**src/rtl/memristor_pkg.sv**
```systemverilog
// Shared types and helpers for the memristor PUF array and its challenge-side companions.
// Holds the FSM state type, the LFSR polynomial and the saturation helpers.
package memristor_pkg;

  typedef enum logic [2:0] {INIT, IDLE, POW, MUL, WB} state_t;

  localparam logic [15:0] LFSR_TAPS = 16'hB400;
  localparam int          WIDE_W    = 128;

  // One step of the right-shifting Galois LFSR.
  function automatic logic [15:0] lfsr_step(input logic [15:0] s);
    return s[0] ? ((s >> 1) ^ LFSR_TAPS) : (s >> 1);
  endfunction

  // Magnitude of a w-bit signed value; the most negative code maps to the largest positive one.
  function automatic logic [31:0] sat_abs(input logic signed [31:0] v, input int w);
    longint lim;
    longint mag;
    lim = (longint'(1) <<< (w - 1)) - 1;
    mag = (v < 0) ? -longint'(v) : longint'(v);
    if (mag > lim) mag = lim;
    return 32'(mag);
  endfunction

  function automatic logic signed [WIDE_W-1:0] clamp(
    input logic signed [WIDE_W-1:0] v,
    input logic signed [WIDE_W-1:0] lo,
    input logic signed [WIDE_W-1:0] hi
  );
    if (v < lo) return lo;
    if (v > hi) return hi;
    return v;
  endfunction

endpackage

```
**src/rtl/memristor_puf_array_lfsr.sv**
```systemverilog
// 16-bit Galois LFSR with seed load on reset; also used by the challenge generator.
module puf_lfsr16
  import memristor_pkg::*;
(
  input  logic        clk,
  input  logic        rst,
  input  logic [15:0] seed,
  input  logic        step,
  output logic [15:0] state
);

  always_ff @(posedge clk) begin
    if (rst) begin
      state <= seed;
    end else if (step) begin
      state <= lfsr_step(state);
    end
  end

endmodule

```
**src/rtl/memristor_puf_array.sv**
```systemverilog
// Array of behavioural memristor cells with per-cell c/vth variation, a multi-cycle
// |vin|^N_POWER write engine and a two-cell conductance-compare PUF read port.
module memristor_puf_array
  import memristor_pkg::*;
#(
  parameter int          NUM_CELLS    = 16,
  parameter int          VIN_WIDTH    = 16,
  parameter int          FRAC_BITS    = 8,
  parameter int          G_WIDTH      = 16,
  parameter int          G_FRAC_BITS  = 8,
  parameter int          N_POWER      = 2,
  parameter int          C_FRAC_BITS  = 12,
  parameter int          C_NOM        = 4096,
  parameter int          VTH_NOM      = 1024,
  parameter int          G_INIT       = 128,
  parameter int          G_MAX        = 32767,
  parameter int          C_VAR_BITS   = 10,
  parameter int          VTH_VAR_BITS = 6,
  parameter logic [15:0] LFSR_SEED    = 16'hACE1
) (
  input  logic                          clk,
  input  logic                          rst,
  output logic                          init_done,
  input  logic                          wr_valid,
  output logic                          wr_ready,
  input  logic [$clog2(NUM_CELLS)-1:0]  wr_addr,
  input  logic [VIN_WIDTH-1:0]          wr_vin,
  output logic                          wr_done,
  output logic                          wr_changed,
  input  logic                          rd_valid,
  input  logic [$clog2(NUM_CELLS)-1:0]  rd_addr_a,
  input  logic [$clog2(NUM_CELLS)-1:0]  rd_addr_b,
  output logic                          resp_valid,
  output logic                          resp_bit,
  output logic [G_WIDTH-1:0]            resp_g
);

  localparam int              AW       = $clog2(NUM_CELLS);
  localparam int              C_W      = C_FRAC_BITS + 4;
  localparam int              ACC_W    = VIN_WIDTH * N_POWER;
  localparam int              PROD_W   = C_W + ACC_W + 1;
  localparam int              VX_W     = VIN_WIDTH + 1;
  localparam int              SHIFT    = N_POWER * FRAC_BITS + C_FRAC_BITS - G_FRAC_BITS;
  localparam logic [AW-1:0]   LAST     = AW'(NUM_CELLS - 1);
  localparam logic [AW:0]     NCELLS   = (AW + 1)'(NUM_CELLS);
  localparam logic [2:0]      POW_LAST = 3'(N_POWER - 2);

  state_t                       state, state_nx;
  logic [AW-1:0]                idx;
  logic [15:0]                  lfsr, lfsr_nx;
  logic signed [C_W-1:0]        c_off;
  logic signed [VIN_WIDTH-1:0]  vth_off;

  logic signed [C_W-1:0]        c_arr   [NUM_CELLS];
  logic signed [VIN_WIDTH-1:0]  vth_arr [NUM_CELLS];
  logic signed [G_WIDTH-1:0]    g_arr   [NUM_CELLS];

  logic                         accept;
  logic [VIN_WIDTH-1:0]         vin_mag;
  logic [AW-1:0]                addr_p0;
  logic                         hit_p0;
  logic signed [VIN_WIDTH-1:0]  vin_p0;
  logic [VIN_WIDTH-1:0]         mag_p0;
  logic [ACC_W-1:0]             acc_p0;
  logic [2:0]                   pow_cnt;
  logic signed [G_WIDTH-1:0]    delta_p1;

  logic signed [C_W-1:0]        c_sel;
  logic signed [PROD_W-1:0]     prod;
  logic signed [VX_W-1:0]       vin_x, vth_x;
  logic                         up, dn;
  logic signed [WIDE_W-1:0]     g_cur, g_inc, g_dec;
  logic signed [G_WIDTH-1:0]    g_new;

  logic                         rd_hit_a, rd_hit_b;
  logic signed [G_WIDTH-1:0]    g_a, g_b;
  logic                         resp_valid_p1, resp_bit_p1;
  logic [G_WIDTH-1:0]           resp_g_p1;

  puf_lfsr16 u_lfsr (
    .clk   (clk),
    .rst   (rst),
    .seed  (LFSR_SEED),
    .step  (state == INIT),
    .state (lfsr)
  );

  // Cell i is built from the state the LFSR reaches on this cycle's step.
  assign lfsr_nx = lfsr_step(lfsr);

  generate
    if (C_VAR_BITS > 0) begin : g_cvar
      assign c_off = C_W'(signed'(lfsr_nx[C_VAR_BITS-1:0]));
    end else begin : g_cnom
      assign c_off = '0;
    end
    if (VTH_VAR_BITS > 0) begin : g_vvar
      assign vth_off = VIN_WIDTH'(signed'(lfsr_nx[15:16-VTH_VAR_BITS]));
    end else begin : g_vnom
      assign vth_off = '0;
    end
  endgenerate

  always_ff @(posedge clk) begin
    if (rst) begin
      state <= INIT;
      idx   <= '0;
    end else begin
      state <= state_nx;
      if (state == INIT) idx <= idx + 1'b1;
    end
  end

  always_comb begin
    state_nx   = state;
    init_done  = 1'b0;
    wr_ready   = 1'b0;
    wr_done    = 1'b0;
    wr_changed = 1'b0;
    if (!rst) begin
      init_done  = (state != INIT);
      wr_ready   = (state == IDLE);
      wr_done    = (state == WB);
      wr_changed = (state == WB) && (up || dn);
    end
    unique case (state)
      INIT:    if (idx == LAST) state_nx = IDLE;
      IDLE:    if (wr_valid) state_nx = (N_POWER > 1) ? POW : MUL;
      POW:     if (pow_cnt == POW_LAST) state_nx = MUL;
      MUL:     state_nx = WB;
      WB:      state_nx = IDLE;
      default: state_nx = INIT;
    endcase
  end

  assign accept  = wr_valid && wr_ready;
  assign vin_mag = VIN_WIDTH'(sat_abs(32'(signed'(wr_vin)), VIN_WIDTH));

  // p0: request latched, |vin| power accumulated in place
  always_ff @(posedge clk) begin
    if (accept) begin
      addr_p0 <= wr_addr;
      hit_p0  <= ({1'b0, wr_addr} < NCELLS);
      vin_p0  <= signed'(wr_vin);
      mag_p0  <= vin_mag;
      acc_p0  <= ACC_W'(vin_mag);
      pow_cnt <= '0;
    end else if (state == POW) begin
      acc_p0  <= ACC_W'(acc_p0 * ACC_W'(mag_p0));
      pow_cnt <= pow_cnt + 1'b1;
    end
  end

  assign c_sel = hit_p0 ? c_arr[addr_p0] : '0;
  assign prod  = PROD_W'(c_sel) * PROD_W'(signed'({1'b0, acc_p0}));

  // p1: scaled conductance step
  always_ff @(posedge clk) begin
    if (state == MUL) begin
      delta_p1 <= G_WIDTH'(clamp(WIDE_W'(prod >>> SHIFT), '0, WIDE_W'(G_MAX)));
    end
  end

  assign vin_x = VX_W'(vin_p0);
  assign vth_x = hit_p0 ? VX_W'(vth_arr[addr_p0]) : '0;
  assign up    = hit_p0 && (vin_x >= vth_x);
  assign dn    = hit_p0 && !up && (vin_x <= -vth_x);
  assign g_cur = hit_p0 ? WIDE_W'(g_arr[addr_p0]) : '0;
  assign g_inc = clamp(g_cur + WIDE_W'(delta_p1), '0, WIDE_W'(G_MAX));
  assign g_dec = clamp(g_cur - WIDE_W'(delta_p1), '0, WIDE_W'(G_MAX));
  assign g_new = up ? G_WIDTH'(g_inc) : G_WIDTH'(g_dec);

  // p2: cell initialisation and write-back
  always_ff @(posedge clk) begin
    if (state == INIT) begin
      c_arr[idx]   <= C_W'(C_NOM) + c_off;
      vth_arr[idx] <= VIN_WIDTH'(VTH_NOM) + vth_off;
      g_arr[idx]   <= G_WIDTH'(G_INIT);
    end else if (!rst && state == WB && (up || dn)) begin
      g_arr[addr_p0] <= g_new;
    end
  end

  assign rd_hit_a = ({1'b0, rd_addr_a} < NCELLS);
  assign rd_hit_b = ({1'b0, rd_addr_b} < NCELLS);
  assign g_a      = rd_hit_a ? g_arr[rd_addr_a] : '0;
  assign g_b      = rd_hit_b ? g_arr[rd_addr_b] : '0;

  // p1: read response, sampled before any same-cycle write-back lands
  always_ff @(posedge clk) begin
    if (rst) begin
      resp_valid_p1 <= 1'b0;
      resp_bit_p1   <= 1'b0;
      resp_g_p1     <= '0;
    end else begin
      resp_valid_p1 <= rd_valid && (state != INIT);
      if (rd_valid && state != INIT) begin
        resp_g_p1   <= g_a;
        resp_bit_p1 <= rd_hit_a && rd_hit_b && (rd_addr_a != rd_addr_b) && (g_a > g_b);
      end
    end
  end

  assign resp_valid = resp_valid_p1 && !rst;
  assign resp_bit   = resp_bit_p1 && !rst;
  assign resp_g     = rst ? '0 : resp_g_p1;

endmodule

```
**config.mk**
```make
export PLATFORM = ihp-sg13g2
export DESIGN_NAME = memristor_puf_array
export DESIGN_NICKNAME = d
export VERILOG_FILES = /design/src/rtl/memristor_pkg.sv /design/src/rtl/memristor_puf_array_lfsr.sv /design/src/rtl/memristor_puf_array.sv
export SDC_FILE = /design/constraint.sdc
export NUM_CORES = 2
export LEC_CHECK = 0
export ABC_AREA = 1
export BUFFER_PORTS_ARGS = -buffer_cell sg13g2_buf_4
export CAP_MARGIN = 0
export CORE_UTILIZATION = 70
export CTS_BUF_LIST = sg13g2_buf_4 sg13g2_buf_8
export DETAILED_ROUTE_END_ITERATION = 6
export PLACE_DENSITY = 0.95
export RECOVER_POWER = 25
export SETUP_SLACK_MARGIN = 0.02
export SLEW_MARGIN = 0
export SYNTH_ARGS = -nofsm -noshare
export SYNTH_HDL_FRONTEND = slang
export SYNTH_HIERARCHICAL = 1
export SYNTH_SLANG_ARGS = --single-unit
```
**constraint.sdc**
```tcl
create_clock -name clk -period 8.2 [get_ports clk]
set_input_delay 0.82 -clock clk [delete_from_list [all_inputs] [get_ports clk]]
set_output_delay 0.82 -clock clk [all_outputs]
set_load 0.05 [all_outputs]
```
**ihp-sg13g2_excerpts/config.mk**
```make
# Some lines of ihp-sg13g2/config.mk
# A value set with ?= is a default, which the design's own settings replace.
export DONT_USE_CELLS += \
sg13g2_lgcp_1 \
sg13g2_sighold \
sg13g2_slgcp_1 \
sg13g2_dfrbp_2
export MIN_ROUTING_LAYER    ?= Metal2
export MAX_ROUTING_LAYER    ?= Metal5
```
**ihp-sg13g2_excerpts/tech.lef**
```lef
# Some lines of ihp-sg13g2/lef/sg13g2_tech.lef
LAYER Metal1
  TYPE ROUTING ;
  DIRECTION HORIZONTAL ;
  PITCH 0.42 ;
  WIDTH 0.16 ;
END Metal1
LAYER Metal2
  TYPE ROUTING ;
  DIRECTION VERTICAL ;
  PITCH 0.48 ;
  WIDTH 0.20 ;
END Metal2
LAYER Metal3
  TYPE ROUTING ;
  DIRECTION HORIZONTAL ;
  PITCH 0.42 ;
  WIDTH 0.20 ;
END Metal3
LAYER Metal4
  TYPE ROUTING ;
  DIRECTION VERTICAL ;
  PITCH 0.48 ;
  WIDTH 0.20 ;
END Metal4
LAYER Metal5
  TYPE ROUTING ;
  DIRECTION HORIZONTAL ;
  PITCH 0.42 ;
  WIDTH 0.20 ;
END Metal5
# Some lines of ihp-sg13g2/lef/sg13g2_stdcell.lef
SITE CoreSite
  CLASS CORE ;
  SIZE 0.48 BY 3.78 ;
END CoreSite
```
**ihp-sg13g2_excerpts/setRC.tcl**
```tcl
# Some lines of ihp-sg13g2/setRC.tcl
# Resistance in kohm and capacitance in pF, per um of wire. Final timing uses extracted values instead.
set_layer_rc -layer Metal2 -resistance 2.53519E-03 -capacitance 1.69121E-04
set_layer_rc -layer Metal3 -resistance 1.54329E-03 -capacitance 1.82832E-04
set_layer_rc -layer Metal4 -resistance 6.31424E-04 -capacitance 1.66454E-04
set_layer_rc -layer Metal5 -resistance 6.84051E-04 -capacitance 8.57431E-05
set_wire_rc -signal -resistance 2.07259E-03 -capacitance 1.73072E-04
set_wire_rc -clock -resistance 2.48603E-03 -capacitance 1.44812E-04
```
**ihp-sg13g2_excerpts/cells.lib**
```liberty
/* Excerpt of the cell library that the flow read, with its values unchanged. It holds, for a
   selection of cell families, the type with the most instances after synthesis. It also covers part
   of the worst setup path after layout. Some of that path's arcs have their delay table, in full.
   Further tables are examples, with their first few index points only. Everything else is left out.
   */
/* ihp-sg13g2/lib/sg13g2_stdcell_typ_1p20V_25C.lib */
library (sg13g2_stdcell_typ_1p20V_25C) {
  delay_model : table_lookup;
  capacitive_load_unit (1,pf);
  leakage_power_unit : "1pW";
  time_unit : "1ns";
  voltage_unit : "1V";
  nom_temperature : 25;
  nom_voltage : 1.2;
  operating_conditions (sg13g2_stdcell_typ_1p20V_25C) {
    process : 1;
    temperature : 25;
    voltage : 1.2;
  }
  power_lut_template (POWER_7x7ds1) {
    variable_1 : input_transition_time;
    variable_2 : total_output_net_capacitance;
  }
  lu_table_template (TIMING_DELAY_7x7ds1) {
    variable_1 : input_net_transition;
    variable_2 : total_output_net_capacitance;
  }
  cell (sg13g2_a21oi_1) {
    area : 9.072;
    cell_leakage_power : 114.477;
    pin (Y) {
      direction : "output";
      function : "!((A1*A2)+B1)";
      internal_power () {
        related_pin : "B1";
        rise_power (POWER_7x7ds1) {
          index_1 ("0.0186, 0.0966");
          index_2 ("0.001, 0.0234, 0.039");
          values ( \
            "0.00220478, 0.00264468, 0.0026041", \
            "0.00214634, 0.00240001, 0.00244723" \
          );
        }
      }
    }
    pin (A1) {
      direction : "input";
      capacitance : 0.00301392;
    }
    pin (A2) {
      direction : "input";
      capacitance : 0.00304949;
    }
    pin (B1) {
      direction : "input";
      capacitance : 0.00287829;
    }
  }
  cell (sg13g2_dfrbpq_1) {
    area : 48.9888;
    pin (Q) {
      direction : "output";
      function : "IQ";
      timing () {
        related_pin : "CLK";
        timing_sense : non_unate;
        timing_type : rising_edge;
        cell_rise (TIMING_DELAY_7x7ds1) {
          index_1 ("0.0186, 0.0966, 0.174, 0.3294, 0.6408, 1.263, 2.5074");
          index_2 ("0.001, 0.0234, 0.039, 0.0648, 0.108, 0.18, 0.3");
          values ( \
            "0.156312, 0.221556, 0.264872, 0.336742, 0.456284, 0.655461, 0.98727", \
            "0.193883, 0.259702, 0.303134, 0.374646, 0.494267, 0.693571, 1.02603", \
            "0.219552, 0.28525, 0.328671, 0.400172, 0.519756, 0.718981, 1.05283", \
            "0.258003, 0.323679, 0.367198, 0.438686, 0.558207, 0.75734, 1.0894", \
            "0.313349, 0.378983, 0.422406, 0.494019, 0.613563, 0.812697, 1.14462", \
            "0.389671, 0.455303, 0.498808, 0.570266, 0.689911, 0.889149, 1.22102", \
            "0.492522, 0.55849, 0.601935, 0.673454, 0.793027, 0.992345, 1.32417" \
          );
        }
      }
    }
    pin (CLK) {
      direction : "input";
      capacitance : 0.00276968;
    }
    pin (D) {
      direction : "input";
      capacitance : 0.00141962;
    }
    pin (RESET_B) {
      direction : "input";
      capacitance : 0.00508666;
    }
    ff (IQ,IQN) {
      clear : "RESET_B'";
      clocked_on : "CLK";
      next_state : "D";
    }
  }
  cell (sg13g2_inv_1) {
    area : 5.4432;
    cell_leakage_power : 63.0032;
    pin (Y) {
      direction : "output";
      function : "!(A)";
    }
    pin (A) {
      direction : "input";
      capacitance : 0.00286745;
    }
  }
  cell (sg13g2_nand2_1) {
    area : 7.2576;
    cell_leakage_power : 81.2456;
    pin (Y) {
      direction : "output";
      function : "!(A*B)";
      internal_power () {
        related_pin : "B";
        rise_power (POWER_7x7ds1) {
          index_1 ("0.0186, 0.0966");
          index_2 ("0.001, 0.0234");
          values ( \
            "0.00191815, 0.00206323", \
            "0.00176814, 0.00192937" \
          );
        }
      }
    }
    pin (A) {
      direction : "input";
      capacitance : 0.00288593;
    }
    pin (B) {
      direction : "input";
      capacitance : 0.00297812;
    }
  }
  cell (sg13g2_nand3b_1) {
    area : 12.7008;
    pin (Y) {
      direction : "output";
      function : "!(!A_N*B*C)";
      timing () {
        related_pin : "A_N";
        timing_sense : positive_unate;
        timing_type : combinational;
        cell_fall (TIMING_DELAY_7x7ds1) {
          index_1 ("0.0186, 0.0966, 0.174, 0.3294, 0.6408, 1.263, 2.5074");
          index_2 ("0.001, 0.0234, 0.039, 0.0648, 0.108, 0.18, 0.3");
          values ( \
            "0.0761481, 0.214057, 0.307378, 0.461502, 0.71923, 1.14883, 1.86472", \
            "0.107709, 0.245637, 0.339225, 0.493611, 0.751407, 1.18122, 1.89755", \
            "0.127132, 0.265134, 0.35891, 0.513288, 0.772956, 1.2013, 1.91731", \
            "0.155041, 0.292877, 0.386609, 0.541097, 0.799201, 1.22905, 1.94541", \
            "0.192686, 0.330485, 0.424028, 0.578499, 0.836764, 1.26663, 1.98261", \
            "0.239366, 0.381156, 0.473999, 0.627672, 0.88559, 1.31557, 2.03175", \
            "0.293573, 0.447047, 0.540555, 0.693723, 0.950757, 1.38022, 2.09688" \
          );
        }
      }
    }
    pin (A_N) {
      direction : "input";
      capacitance : 0.00222256;
    }
    pin (B) {
      direction : "input";
      capacitance : 0.00297309;
    }
    pin (C) {
      direction : "input";
      capacitance : 0.00298984;
    }
  }
  cell (sg13g2_nor2_1) {
    area : 7.2576;
    cell_leakage_power : 82.9235;
    pin (Y) {
      direction : "output";
      function : "!(A+B)";
      timing () {
        related_pin : "B";
        timing_sense : negative_unate;
        timing_type : combinational;
        cell_rise (TIMING_DELAY_7x7ds1) {
          index_1 ("0.0186, 0.0966, 0.174, 0.3294, 0.6408, 1.263, 2.5074");
          index_2 ("0.001, 0.0234, 0.039, 0.0648, 0.108, 0.18, 0.3");
          values ( \
            "0.0354437, 0.167884, 0.257977, 0.406183, 0.654438, 1.06774, 1.75696", \
            "0.0583183, 0.203188, 0.293381, 0.442158, 0.690831, 1.10461, 1.79402", \
            "0.0706742, 0.236449, 0.327929, 0.476635, 0.725244, 1.14, 1.82824", \
            "0.0875366, 0.294866, 0.395804, 0.54924, 0.798443, 1.21217, 1.90141", \
            "0.110238, 0.382659, 0.507416, 0.682432, 0.944948, 1.36212, 2.05097", \
            "0.139966, 0.503209, 0.664244, 0.885028, 1.19355, 1.64636, 2.34522", \
            "0.178398, 0.659607, 0.878351, 1.16965, 1.5666, 2.11326, 2.89652" \
          );
        }
      }
    }
    pin (A) {
      direction : "input";
      capacitance : 0.00304068;
    }
    pin (B) {
      direction : "input";
      capacitance : 0.00291906;
    }
  }
}
```
-- Use of the excerpt's cells after synthesis
- cells by type (library cell ; number ; area of all instances (um^2)):
    nand2_1 ; 1868 ; 13557.2
    a21oi_1 ; 1008 ; 9144.6
    inv_1 ; 948 ; 5160.2
    nor2_1 ; 891 ; 6466.5
    dfrbpq_1 ; 659 ; 32283.6
    nand3b_1 ; 29 ; 368.3
    other types (33) ; 4887 ; 54653.9
    total ; 10290 ; 121634.3

-- Slew, load and delay along the final worst setup path
Loads are pin plus wire capacitance. Wire resistance can move a delay away from a plain table lookup.
- kind: reg2reg
- launch clock arrival: 0.3917 ns
- arc by arc (library cell ; pins ; edges ; wire delay to the input (ns) ; input slew (ns) ; output load (pF) ; cell delay (ns) ; arrival at the output (ns)):
    dfrbpq_1 ; CLK->Q ; rise->rise ; 0.0000 ; 0.0332 ; 0.0570 ; 0.3217 ; 0.7134
    buf_1 ; A->X ; rise->rise ; 0.0002 ; 0.2348 ; 0.0340 ; 0.2127 ; 0.9263
    buf_1 ; A->X ; rise->rise ; 0.0006 ; 0.1452 ; 0.0402 ; 0.2088 ; 1.1357
    buf_1 ; A->X ; rise->rise ; 0.0008 ; 0.1693 ; 0.0347 ; 0.2006 ; 1.3371
    buf_1 ; A->X ; rise->rise ; 0.0008 ; 0.1475 ; 0.0316 ; 0.1858 ; 1.5237
    buf_1 ; A->X ; rise->rise ; 0.0006 ; 0.1348 ; 0.0418 ; 0.2107 ; 1.7350
    nor2_1 ; A->Y ; rise->fall ; 0.0006 ; 0.1754 ; 0.0038 ; 0.0784 ; 1.8140
    nand3b_1 ; A_N->Y ; fall->fall ; 0.0000 ; 0.0507 ; 0.0047 ; 0.1121 ; 1.9261
    nand3_1 ; C->Y ; fall->rise ; 0.0000 ; 0.0753 ; 0.0049 ; 0.0663 ; 1.9925
    nand3_1 ; B->Y ; rise->fall ; 0.0000 ; 0.0595 ; 0.0101 ; 0.1237 ; 2.1162
    nand2_2 ; B->Y ; fall->rise ; 0.0002 ; 0.1108 ; 0.0418 ; 0.1285 ; 2.2449
    buf_1 ; A->X ; rise->rise ; 0.0021 ; 0.1116 ; 0.0465 ; 0.2172 ; 2.4643
    [37 not listed] ; - ; - ; - ; - ; - ; - ; -
    nand2_2 ; A->Y ; fall->rise ; 0.0005 ; 0.0849 ; 0.0066 ; 0.0468 ; 5.4216
    nand2_2 ; A->Y ; rise->fall ; 0.0000 ; 0.0359 ; 0.0223 ; 0.0812 ; 5.5029
    xnor2_1 ; B->Y ; fall->fall ; 0.0001 ; 0.0915 ; 0.0049 ; 0.1183 ; 5.6213
    nor2b_1 ; A->Y ; fall->rise ; 0.0000 ; 0.0507 ; 0.0063 ; 0.0776 ; 5.6989
    nand2_1 ; B->Y ; rise->fall ; 0.0001 ; 0.0733 ; 0.0053 ; 0.0719 ; 5.7709
    nor2_1 ; B->Y ; fall->rise ; 0.0000 ; 0.0461 ; 0.0066 ; 0.0774 ; 5.8483
    nand2_2 ; A->Y ; rise->fall ; 0.0001 ; 0.0738 ; 0.0080 ; 0.0602 ; 5.9086
    nor2_2 ; B->Y ; fall->rise ; 0.0001 ; 0.0444 ; 0.0095 ; 0.0653 ; 5.9740
    nand2_2 ; A->Y ; rise->fall ; 0.0002 ; 0.0588 ; 0.0628 ; 0.1823 ; 6.1565
    buf_1 ; A->X ; fall->fall ; 0.0028 ; 0.1932 ; 0.0535 ; 0.2344 ; 6.3936
    nor3_2 ; C->Y ; fall->rise ; 0.0006 ; 0.1707 ; 0.0047 ; 0.1015 ; 6.4957
    nor2b_1 ; A->Y ; rise->fall ; 0.0000 ; 0.0881 ; 0.0048 ; 0.0532 ; 6.5489
- arrival time: 6.5490 ns
- data required time: 8.4776 ns
- path slack: 1.9286 ns

==> impl_metrics.yaml <==
floorplanning:
  dieArea_um2: 204000
  dieWidth_um: 452
  io_pins: 54
  well_tap_count: 0
  core_area_um2: 171000
  fp-row-count: 109
  die_y_um: 452
  initial_utilization_pct: 70.9
sta:
  tightest_slew_ns: 0.843
  fin_crit_ns: 6.27
  fanout_violations: 1
  setup_viol: 0
  fin_tns_setup_ns: 0
  slew_headroom_pct: 66.4
  worst_clock_skew_ns: 0.0330
  maxSlewViolCount: 0
  final.period_utilization_pct: 76.5
  rsz0062_at_grt: "false"
  hold_viol: 0
  fmax_ghz: 0.159
  finalWorstSetupSlack_ns: 1.93
worst_setup_path:
  cp_common_cell: "nand2_2"
  cpMaxStageDelayCell: "dfrbpq_1"
  slowest_delay_ns: 0.32
  critPathCaptureType: "flip-flop"
  crit_arrival_ns: 6.55
  path_class: "flip-flop to flip-flop"
  start_kind: "flip-flop"
  crit_fanout: 8
  cp.required_ns: 8.48
grt:
  grt_overflow_total: 0
  antenna_found_initial: 1
  grt_max_degree: 17
  track_usage_pct: 16.6
  grt_pass1_wl_um: 420000
  first_global_vias: 63900
run_status:
  status: "complete, but fails checks"
  violations: "fanout limit"
placement:
  gp_congestion: 0.545
  preCtsSetupSlack_ns: 2.08
  place_area_um2: 123000
  hpwl_um: 218000
  portBuffers: 53
cts:
  clk_latency_ns: 0.41
  ctsHoldBuffers: 0
  numCtsBuffers: 101
  clk_pin_slew_ns: 0.03
  cts.sinks: 659
  ctsResizeCount: 0
  ctsLongestPathBuffers: 3
  htreeDepth: 4
  root_buffer: "buf_8"
  cts_tree: "done"
  cts_setup_buffers: 0
worst_hold_path:
  min_path_type: "flip-flop to flip-flop"
drt:
  antenna_left: 0
  post_drt_wl_per_cell_um: 24.6
  dr_total_vias: 69700
  drc: 0
  drt_iter0_drc: 6395
  drt-vias-per-instance: 6.35
  first_pass_iters: 5
  routed_wl_um: 270000
synth:
  synth.avg_cell_area_um2: 11.8
  synth_cells: 10300
  synth-main-ff-cell: "dfrbpq_1"
  syn_area_um2: 122000
  synth_warnings: 4
  ys_seq_area_share_pct: 26.5
  yosysUniqueCellTypes: 39
  ys_ff_latch: 659
finish:
  area_delta_synth_final_pct: 3.05
  n_antenna_cell: 0
  finalInstanceArea_um2: 125000
  nets: 11000
  post-route-util_pct: 73.1
  drive_gt1_share_pct: 4.39
run:
  drv_cap: 0
## flip-flops by register name (all words and copies together), names as in the netlist, named ones only
register       cells
g_arr            240
c_arr            176
vth_arr          112
acc_p0            32
delta_p1          16
resp_g_p1         16
u_lfsr/state      16
vin_p0            16
mag_p0            15
addr_p0            4
idx                4
pow_cnt            3
state              3
resp_bit_p1        1
resp_valid_p1      1
## area by class of cell
cell class              count  area (µm²)
clock buffers             113        2670
repair buffers            740        5730
tie cells                 675        4900
multi-input cells        7797       74200
fillers                  7886       46100
flip-flops and latches    659       32300
clock inverters             5        45.4
inverters                 987        5500
## kinds of logic (layout without fill, tap and decap cells)
group                     after synthesis  in the layout  share of synthesized area, %
other                                   3            675                        0.0179
and+or+nand+nor                      4362           4362                          29.0
buffers and inverters                1831           1845                          12.4
AOI/OAI and AO/OA                    2200           2200                          17.2
muxes                                   3              3                        0.0448
DFF                                   659            659                          26.5
xor gates and xnor gates             1232           1232                          14.7
## cell usage in the layout (no fill, tap or decap), types with 5 or more instances in the layout
cell type     n
a21o_1      169
a21oi_1    1008
a21oi_2      20
a221oi_1      8
a22oi_1     130
and2_1      134
buf_1       690
buf_4        50
buf_8       113
dfrbpq_1    659
inv_1       951
inv_2        30
inv_4         6
inv_8         5
nand2_1    1868
nand2_2     178
nand2b_1    212
nand2b_2     13
nand3_1     675
nand3b_1     29
nand4_1       5
nor2_1      892
nor2_2       40
nor2b_1     236
nor2b_2       8
nor3_1       29
nor3_2       16
nor4_1        7
o21ai_1     865
or2_1        14
tiehi       667
tielo         8
xnor2_1     676
xor2_1      556
## cells in the mapped netlist (20+ instances only)
| cell | number | area, µm² |
|---|---|---|
| inv_2 | 30 | 218 |
| xnor2_1 | 676 | 9810 |
| buf_8 | 65 | 1530 |
| a21oi_1 | 1008 | 9140 |
| buf_16 | 42 | 1910 |
| a21o_1 | 169 | 2150 |
| buf_1 | 509 | 3690 |
| o21ai_1 | 865 | 7850 |
| nand2b_1 | 212 | 1920 |
| nor3_1 | 29 | 263 |
| a22oi_1 | 130 | 1410 |
| a21oi_2 | 20 | 290 |
| nand3_1 | 675 | 6120 |
| dfrbpq_1 | 659 | 32300 |
| inv_1 | 948 | 5160 |
| nand3b_1 | 29 | 368 |
| nand2_2 | 178 | 1940 |
| xor2_1 | 556 | 8070 |
| nor2_1 | 891 | 6470 |
| nand2_1 | 1868 | 13600 |
| nor2_2 | 41 | 446 |
| nor2b_1 | 236 | 2140 |
| buf_2 | 153 | 1390 |
| buf_4 | 75 | 1090 |
| and2_1 | 134 | 1220 |
## path summary, 6_finish.rpt
| check | startpoint | end | slack (ns) | cells past startpoint |
|---|---|---|---|---|
| max | flip-flop | delta_p1[4] | 1.93 | 60 |
| min | c_arr[4][4] | c_arr[4][4] | 0.29 | 2 |
| max reg2reg | flip-flop | delta_p1[4] | 1.93 | 60 |
| min reg2reg | c_arr[4][4] | c_arr[4][4] | 0.29 | 2 |
## critical path: cells and delay by family (launching register included)
| kind | cells | cell delay, ns |
|---|---|---|
| xor+xnor | 3 | 0.47 |
| buf+inv | 9 | 1.74 |
| flops | 1 | 0.32 |
| simple gates | 48 | 3.62 |
## through the flow
stage	std cells	hold WS [ns]
finish	11000	0.288
global route	11000	0.301
CTS	11000	0.290
detailed placement	10900	0.280
global placement	10900	0.276
floorplan	11000	0.266
## per-layer routing
| layer | track usage (%) | wire length (µm) |
|---|---|---|
| Metal3 | 25.4 | 113000 |
| Metal4 | 2.09 | 31700 |
| Metal2 | 40.2 | 124000 |
| Metal5 | 0.0567 | 1490 |
Power is left out: the tool's default activity adds up to more than one toggle a clock period on the data nets, which glitch-free logic cannot reach.
